## config.mk

```make
export PLATFORM = asap7
export DESIGN_NAME = qos_stream_packet_arbiter_flat
export DESIGN_NICKNAME = d
export VERILOG_FILES = /design/src/rtl/qos_stream_packet_arbiter_if.sv /design/src/rtl/qos_stream_packet_arbiter.sv /design/src/flat_wrapper.sv
export SDC_FILE = /design/constraint.sdc
export NUM_CORES = 1
export LEC_CHECK = 0
export BUFFER_PORTS_ARGS = -buffer_cell BUFx2_ASAP7_75t_R
export CAP_MARGIN = 10
export CORE_UTILIZATION = 40
export CORNER = TC
export DETAILED_ROUTE_END_ITERATION = 8
export PLACE_DENSITY = 0.78
export SKIP_CTS_REPAIR_TIMING = 1
export SKIP_LAST_GASP = 1
export SLEW_MARGIN = 20
export SYNTH_ARGS = -nofsm -noshare
export SYNTH_HDL_FRONTEND = slang
export SYNTH_SLANG_ARGS = --single-unit
export TNS_END_PERCENT = 1
```

## constraint.sdc

```tcl
# times in ps, capacitances in fF
create_clock -name clk -period 190 [get_ports clk]
set_input_delay 9.5 -clock clk [delete_from_list [all_inputs] [get_ports clk]]
set_output_delay 9.5 -clock clk [all_outputs]
set_load 10 [all_outputs]
```

## src/rtl/qos_stream_packet_arbiter_if.sv

```systemverilog
// Stream bundle between the per-stream input FIFOs, the arbiter and the
// single downstream consumer. The master side drives the sources and m_ready;
// the slave side is the arbiter.
interface qos_stream_packet_arbiter_if #(
  parameter int STREAM_COUNT  = 2,
  parameter int T_DATA__WIDTH = 8,
  parameter int T_QOS__WIDTH  = 4,
  parameter int T_ID___WIDTH  = $clog2(STREAM_COUNT)
) ();
  logic [STREAM_COUNT-1:0]                    s_valid;
  logic [STREAM_COUNT-1:0][T_DATA__WIDTH-1:0] s_data;
  logic [STREAM_COUNT-1:0][T_QOS__WIDTH-1:0]  s_qos;
  logic [STREAM_COUNT-1:0]                    s_last;
  logic [STREAM_COUNT-1:0]                    s_ready;
  logic                                       m_valid;
  logic [T_DATA__WIDTH-1:0]                   m_data;
  logic [T_QOS__WIDTH-1:0]                    m_qos;
  logic                                       m_last;
  logic [T_ID___WIDTH-1:0]                    m_id;
  logic                                       m_ready;

  modport master (
    output s_valid, s_data, s_qos, s_last, m_ready,
    input  s_ready, m_valid, m_data, m_qos, m_last, m_id
  );

  modport slave (
    input  s_valid, s_data, s_qos, s_last, m_ready,
    output s_ready, m_valid, m_data, m_qos, m_last, m_id
  );
endinterface

```

## src/rtl/qos_stream_packet_arbiter.sv

```systemverilog
// Packet-level N:1 stream mux. In IDLE the highest-QoS valid source wins
// (round-robin among equals, starting at rr_ptr); the grant is then locked
// and the granted stream passes straight through until its last beat is taken.
module qos_stream_packet_arbiter #(
  parameter int STREAM_COUNT  = 2,
  parameter int T_DATA__WIDTH = 8,
  parameter int T_QOS__WIDTH  = 4,
  parameter int T_ID___WIDTH  = $clog2(STREAM_COUNT)
) (
  input logic                          clk,
  input logic                          rst,
  qos_stream_packet_arbiter_if.slave   bus
);
  localparam logic [T_ID___WIDTH:0]   N_W     = (T_ID___WIDTH+1)'(STREAM_COUNT);
  localparam logic [T_ID___WIDTH-1:0] LAST_ID = T_ID___WIDTH'(STREAM_COUNT-1);

  typedef enum logic {IDLE, BURST} state_t;

  state_t                   state;
  logic [T_ID___WIDTH-1:0]  rr_ptr;
  logic [T_ID___WIDTH-1:0]  grant_idx;
  logic [T_QOS__WIDTH-1:0]  qos_r;
  logic [T_QOS__WIDTH-1:0]  max_qos;
  logic [STREAM_COUNT-1:0]  cand;
  logic [T_ID___WIDTH-1:0]  winner;
  logic                     found;
  logic [T_ID___WIDTH:0]    sum;
  logic [T_ID___WIDTH-1:0]  idx;
  logic                     in_burst;
  logic                     hs_last;

  // highest QoS among the currently valid requesters (0 when none / all zero)
  always_comb begin
    max_qos = '0;
    for (int i = 0; i < STREAM_COUNT; i++)
      if (bus.s_valid[T_ID___WIDTH'(i)] && bus.s_qos[T_ID___WIDTH'(i)] > max_qos)
        max_qos = bus.s_qos[T_ID___WIDTH'(i)];
  end

  // per-stream: candidate if valid and at the max QoS; ready only for the granted stream
  for (genvar g = 0; g < STREAM_COUNT; g++) begin : g_lane
    assign cand[g]        = bus.s_valid[g] && (bus.s_qos[g] == max_qos);
    assign bus.s_ready[g] = in_burst && (grant_idx == T_ID___WIDTH'(g)) && bus.m_ready;
  end

  // first candidate scanning cyclically from rr_ptr
  always_comb begin
    winner = '0;
    found  = 1'b0;
    sum    = '0;
    idx    = '0;
    for (int k = 0; k < STREAM_COUNT; k++) begin
      sum = {1'b0, rr_ptr} + (T_ID___WIDTH+1)'(k);
      if (sum >= N_W) sum = sum - N_W;
      idx = sum[T_ID___WIDTH-1:0];
      if (!found && cand[idx]) begin
        winner = idx;
        found  = 1'b1;
      end
    end
  end

  assign in_burst    = (state == BURST);
  assign bus.m_valid = in_burst && bus.s_valid[grant_idx];
  assign bus.m_data  = in_burst ? bus.s_data[grant_idx] : '0;
  assign bus.m_last  = in_burst && bus.s_last[grant_idx];
  assign bus.m_qos   = qos_r;
  assign bus.m_id    = grant_idx;
  assign hs_last     = bus.m_valid && bus.m_ready && bus.m_last;

  // arbitration FSM: grant in IDLE, hold until the last beat handshakes
  always_ff @(posedge clk) begin
    if (rst) begin
      state     <= IDLE;
      rr_ptr    <= '0;
      grant_idx <= '0;
      qos_r     <= '0;
    end else begin
      case (state)
        IDLE: if (found) begin
          grant_idx <= winner;
          qos_r     <= bus.s_qos[winner];
          state     <= BURST;
        end
        BURST: if (hs_last) begin
          rr_ptr <= (grant_idx == LAST_ID) ? '0 : grant_idx + 1'b1;
          state  <= IDLE;
        end
        default: state <= IDLE;
      endcase
    end
  end
endmodule

```

## src/flat_wrapper.sv

```systemverilog
// flat-port wrapper written by rule: the top's interface ports become plain ports
module qos_stream_packet_arbiter_flat 
#(
  parameter int STREAM_COUNT  = 2,
  parameter int T_DATA__WIDTH = 8,
  parameter int T_QOS__WIDTH  = 4,
  parameter int T_ID___WIDTH  = $clog2(STREAM_COUNT)
)
  (clk, rst, bus_s_valid, bus_s_data, bus_s_qos, bus_s_last, bus_m_ready, bus_s_ready, bus_m_valid, bus_m_data, bus_m_qos, bus_m_last, bus_m_id);
  qos_stream_packet_arbiter_if #(.STREAM_COUNT(STREAM_COUNT), .T_DATA__WIDTH(T_DATA__WIDTH), .T_QOS__WIDTH(T_QOS__WIDTH), .T_ID___WIDTH(T_ID___WIDTH)) bus_i ();
  input logic clk;
  input logic rst;
  input wire logic [$bits(bus_i.s_valid)-1:0] bus_s_valid;
  input wire logic [$bits(bus_i.s_data)-1:0] bus_s_data;
  input wire logic [$bits(bus_i.s_qos)-1:0] bus_s_qos;
  input wire logic [$bits(bus_i.s_last)-1:0] bus_s_last;
  input wire logic [$bits(bus_i.m_ready)-1:0] bus_m_ready;
  output wire logic [$bits(bus_i.s_ready)-1:0] bus_s_ready;
  output wire logic [$bits(bus_i.m_valid)-1:0] bus_m_valid;
  output wire logic [$bits(bus_i.m_data)-1:0] bus_m_data;
  output wire logic [$bits(bus_i.m_qos)-1:0] bus_m_qos;
  output wire logic [$bits(bus_i.m_last)-1:0] bus_m_last;
  output wire logic [$bits(bus_i.m_id)-1:0] bus_m_id;
  assign bus_i.s_valid = bus_s_valid;
  assign bus_i.s_data = bus_s_data;
  assign bus_i.s_qos = bus_s_qos;
  assign bus_i.s_last = bus_s_last;
  assign bus_i.m_ready = bus_m_ready;
  assign bus_s_ready = bus_i.s_ready;
  assign bus_m_valid = bus_i.m_valid;
  assign bus_m_data = bus_i.m_data;
  assign bus_m_qos = bus_i.m_qos;
  assign bus_m_last = bus_i.m_last;
  assign bus_m_id = bus_i.m_id;
  qos_stream_packet_arbiter #(.STREAM_COUNT(STREAM_COUNT), .T_DATA__WIDTH(T_DATA__WIDTH), .T_QOS__WIDTH(T_QOS__WIDTH), .T_ID___WIDTH(T_ID___WIDTH)) u_core (.clk(clk), .rst(rst), .bus(bus_i));
endmodule
```

==> flow_summary.json <==
{
  "status": "finished with violations",
  "failed_checks": "negative setup slack",
  "area_growth_syn_to_layout_pct": 67.3,
  "slew_viol_final": 0,
  "synthCells": 97,
  "yosysUniqueCellTypes": 22,
  "io_pins": 48,
  "m2Wirelength_um": 84,
  "worst_pin_slew_ps": 51.2,
  "hold_viol_final": 0,
  "min_path_type": "in2reg",
  "maxCapViolCount": 0,
  "first_pass_iters": 5,
  "clk_latency_ps": 37,
  "port_buffers": 47,
  "crit_end": "bus_m_data[3]",
  "grt_pass1_vias": 1064,
  "synth_comb_area_leader": "simple AND/OR/NAND/NOR gates",
  "track_usage_pct": 6.21,
  "synth_compound_gate_area_share_pct": 32.4,
  "total_leakage_power_nw": 17.0,
  "path_class": "reg2out",
  "wl_m3_um": 119,
  "die_h_um": 7.08,
  "fp.dieW_um": 7.08,
  "row_count": 18,
  "layout-drive-gt1-share_pct": 65.1,
  "relSlewSlack_pct": 84.0,
  "cts_sinks": 7,
  "final_util_pct": 70.8,
  "numCtsBuffers": 3,
  "synthAdderAreaFrac_pct": 0,
  "r2r-start": "u_core.bus.m_id",
  "synth_fp_nets": 128,
  "syn-cell-area_sq_um": 10.3,
  "viasPerCell": 5.23,
  "arrival_ps": 223,
  "grt-ovfl-total": 0,
  "clk_pin_slew_worst_paths_ps": 15,
  "wl_per_cell_um": 1.29,
  "fmax_mhz": 4300,
  "ir_drop_uv": 4630,
  "initial_core_util_pct": 42.4,
  "post-route-min-period_ps": 233,
  "layout_common_cells": "BUFx2 (42), BUFx3 (24), AND2x2 (22)",
  "core_region_area_sq_um": 24.4,
  "final_common_cell": "BUFx2",
  "cts.htree.levels": 1,
  "place_congestion": 0.481,
  "critPathLaunchType": "register",
  "rr_worst_depth": 6,
  "tns_ps": -554,
  "cts.root.buffer_cell": "BUFx2",
  "wirelength_um": 261,
  "cellPowerDensity_nw_per_um2": 10500,
  "r2r_slack_ps": -31,
  "drtAntennaViolNets": 0,
  "dieArea_sq_um": 50.2,
  "grt_pass1_wl_um": 406,
  "setup_slack_ps": -42.6,
  "vias": 1056,
  "setup_viol": 15,
  "clock_path_buffers": 2,
  "rsz0062_at_grt": "yes",
  "crit_fanout": 5,
  "r2r-end": "u_core.rr_ptr",
  "nNetsFinal": 198,
  "crit_required_ps": 181,
  "antennaDiodeCount": 0,
  "drc": 0,
  "syn_area_per_cell_sq_um": 0.107,
  "route.m4.wl_um": 21,
  "finClkSkew_ps": 1.72,
  "grt_max_degree": 12,
  "cp-end-kind": "output pin",
  "synth-simple-area-share_pct": 36.2,
  "ys_ff_latch": 7,
  "ys_seq_area_share_pct": 19.7,
  "min_period_over_period_pct": 122,
  "dp_hpwl_um": 222,
  "cp-startpoint": "u_core.bus.m_id",
  "fillers": 141,
  "cts_tree": "built",
  "synth_xor_area_share_pct": 0,
  "ys_warn_count": 1,
  "hold_slack_ps": 2.14,
  "drt_iter0_drc": 12
}
==> metal layers <==
layer	vias to the layer above	global-route usage (%)	part of all wire, %
M7	-	0	0
M6	0	0	0
M5	0	5.29	14
M3	63	11.7	46
M4	38	2.25	8.0
M2	496	11.5	32
M1	459	-	-
==> worst min path at each step <==
stage / to / slack (ps) / depth (start not counted) / start
after floorplan: u_core.in_burst / 4 / 1 / rst
after global placement: u_core.in_burst / 27 / 2 / rst
after detailed placement: u_core.in_burst / 28 / 2 / rst
after CTS: u_core.in_burst / -14 / 2 / rst
after global routing: u_core.in_burst / 1 / 3 / rst
final: u_core.in_burst / 2 / 3 / rst
==> per-stage QoR <==
stage               instance area, sq um  cells  setup slack, ps  total power, mW
finish                              17.3    202            -42.6            0.182
global route                        17.3    202            -49.0            0.187
CTS                                 16.3    198            -62.3            0.177
detailed placement                  16.1    194            -25.4            0.141
global placement                    16.1    194            -21.6            0.140
floorplan                           10.4     97            -15.8            0.111
==> cell type report <==
| cell class | count | area, sq um | share of cell area [%] |
|---|---|---|---|
| tap | 36 | 1.05 | 6.07 |
| multi-input combinational | 70 | 7.17 | 41.5 |
| clock buffer | 4 | 0.292 | 1.69 |
| timing repair buffer | 70 | 6.04 | 34.9 |
| sequential | 7 | 2.04 | 11.8 |
| inverter | 15 | 0.700 | 4.05 |
==> registers in the layout, summed over array words and instances, names as in the netlist <==
register,cells
u_core.bus.m_qos,4
u_core.in_burst,1
u_core.rr_ptr,1
u_core.bus.m_id,1
==> kinds of logic (layout without fill, tap and decap cells) <==
| logic type | after synthesis | in the layout |
|---|---|---|
| buf+inv | 20 | 89 |
| compound gates | 29 | 29 |
| simple gates | 41 | 41 |
| flops | 7 | 7 |
==> critical path, stage by stage, from the launching register on <==
cell and delay [ps]:
DFFHQNx1 66, BUFx3 31, AND2x2 21, AO21x1 21
AND2x2 21, BUFx6f 22
==> Yosys cell counts (all sizes together) <==
cell type	n	share of area, %
AND2	23	19
AND3	4	3.4
AO21	13	11
AO211	1	2.3
AO22	1	1.3
AO221	2	2.8
AOI21	3	3.4
AOI211	1	1.7
BUF	5	4.9
DFFHQN	7	20
INV	15	6.6
NAND2	8	6.8
NAND3	2	3.1
NOR2	2	1.7
OA21	2	2.0
OA211	4	4.5
OA31	1	2.1
OAI22	1	1.4
OR3	1	0.85
OR4	1	0.99
==> power breakdown <==
group          leakage (nW)  switching [mW]  total (mW)  internal (mW)
Sequential             1.57         0.00229      0.0502         0.0479
Combinational          15.1          0.0505      0.0951         0.0447
Clock                 0.273          0.0155      0.0366         0.0211
Total                  17.0          0.0682       0.182          0.114
Power figures use the tool's default switching activity.
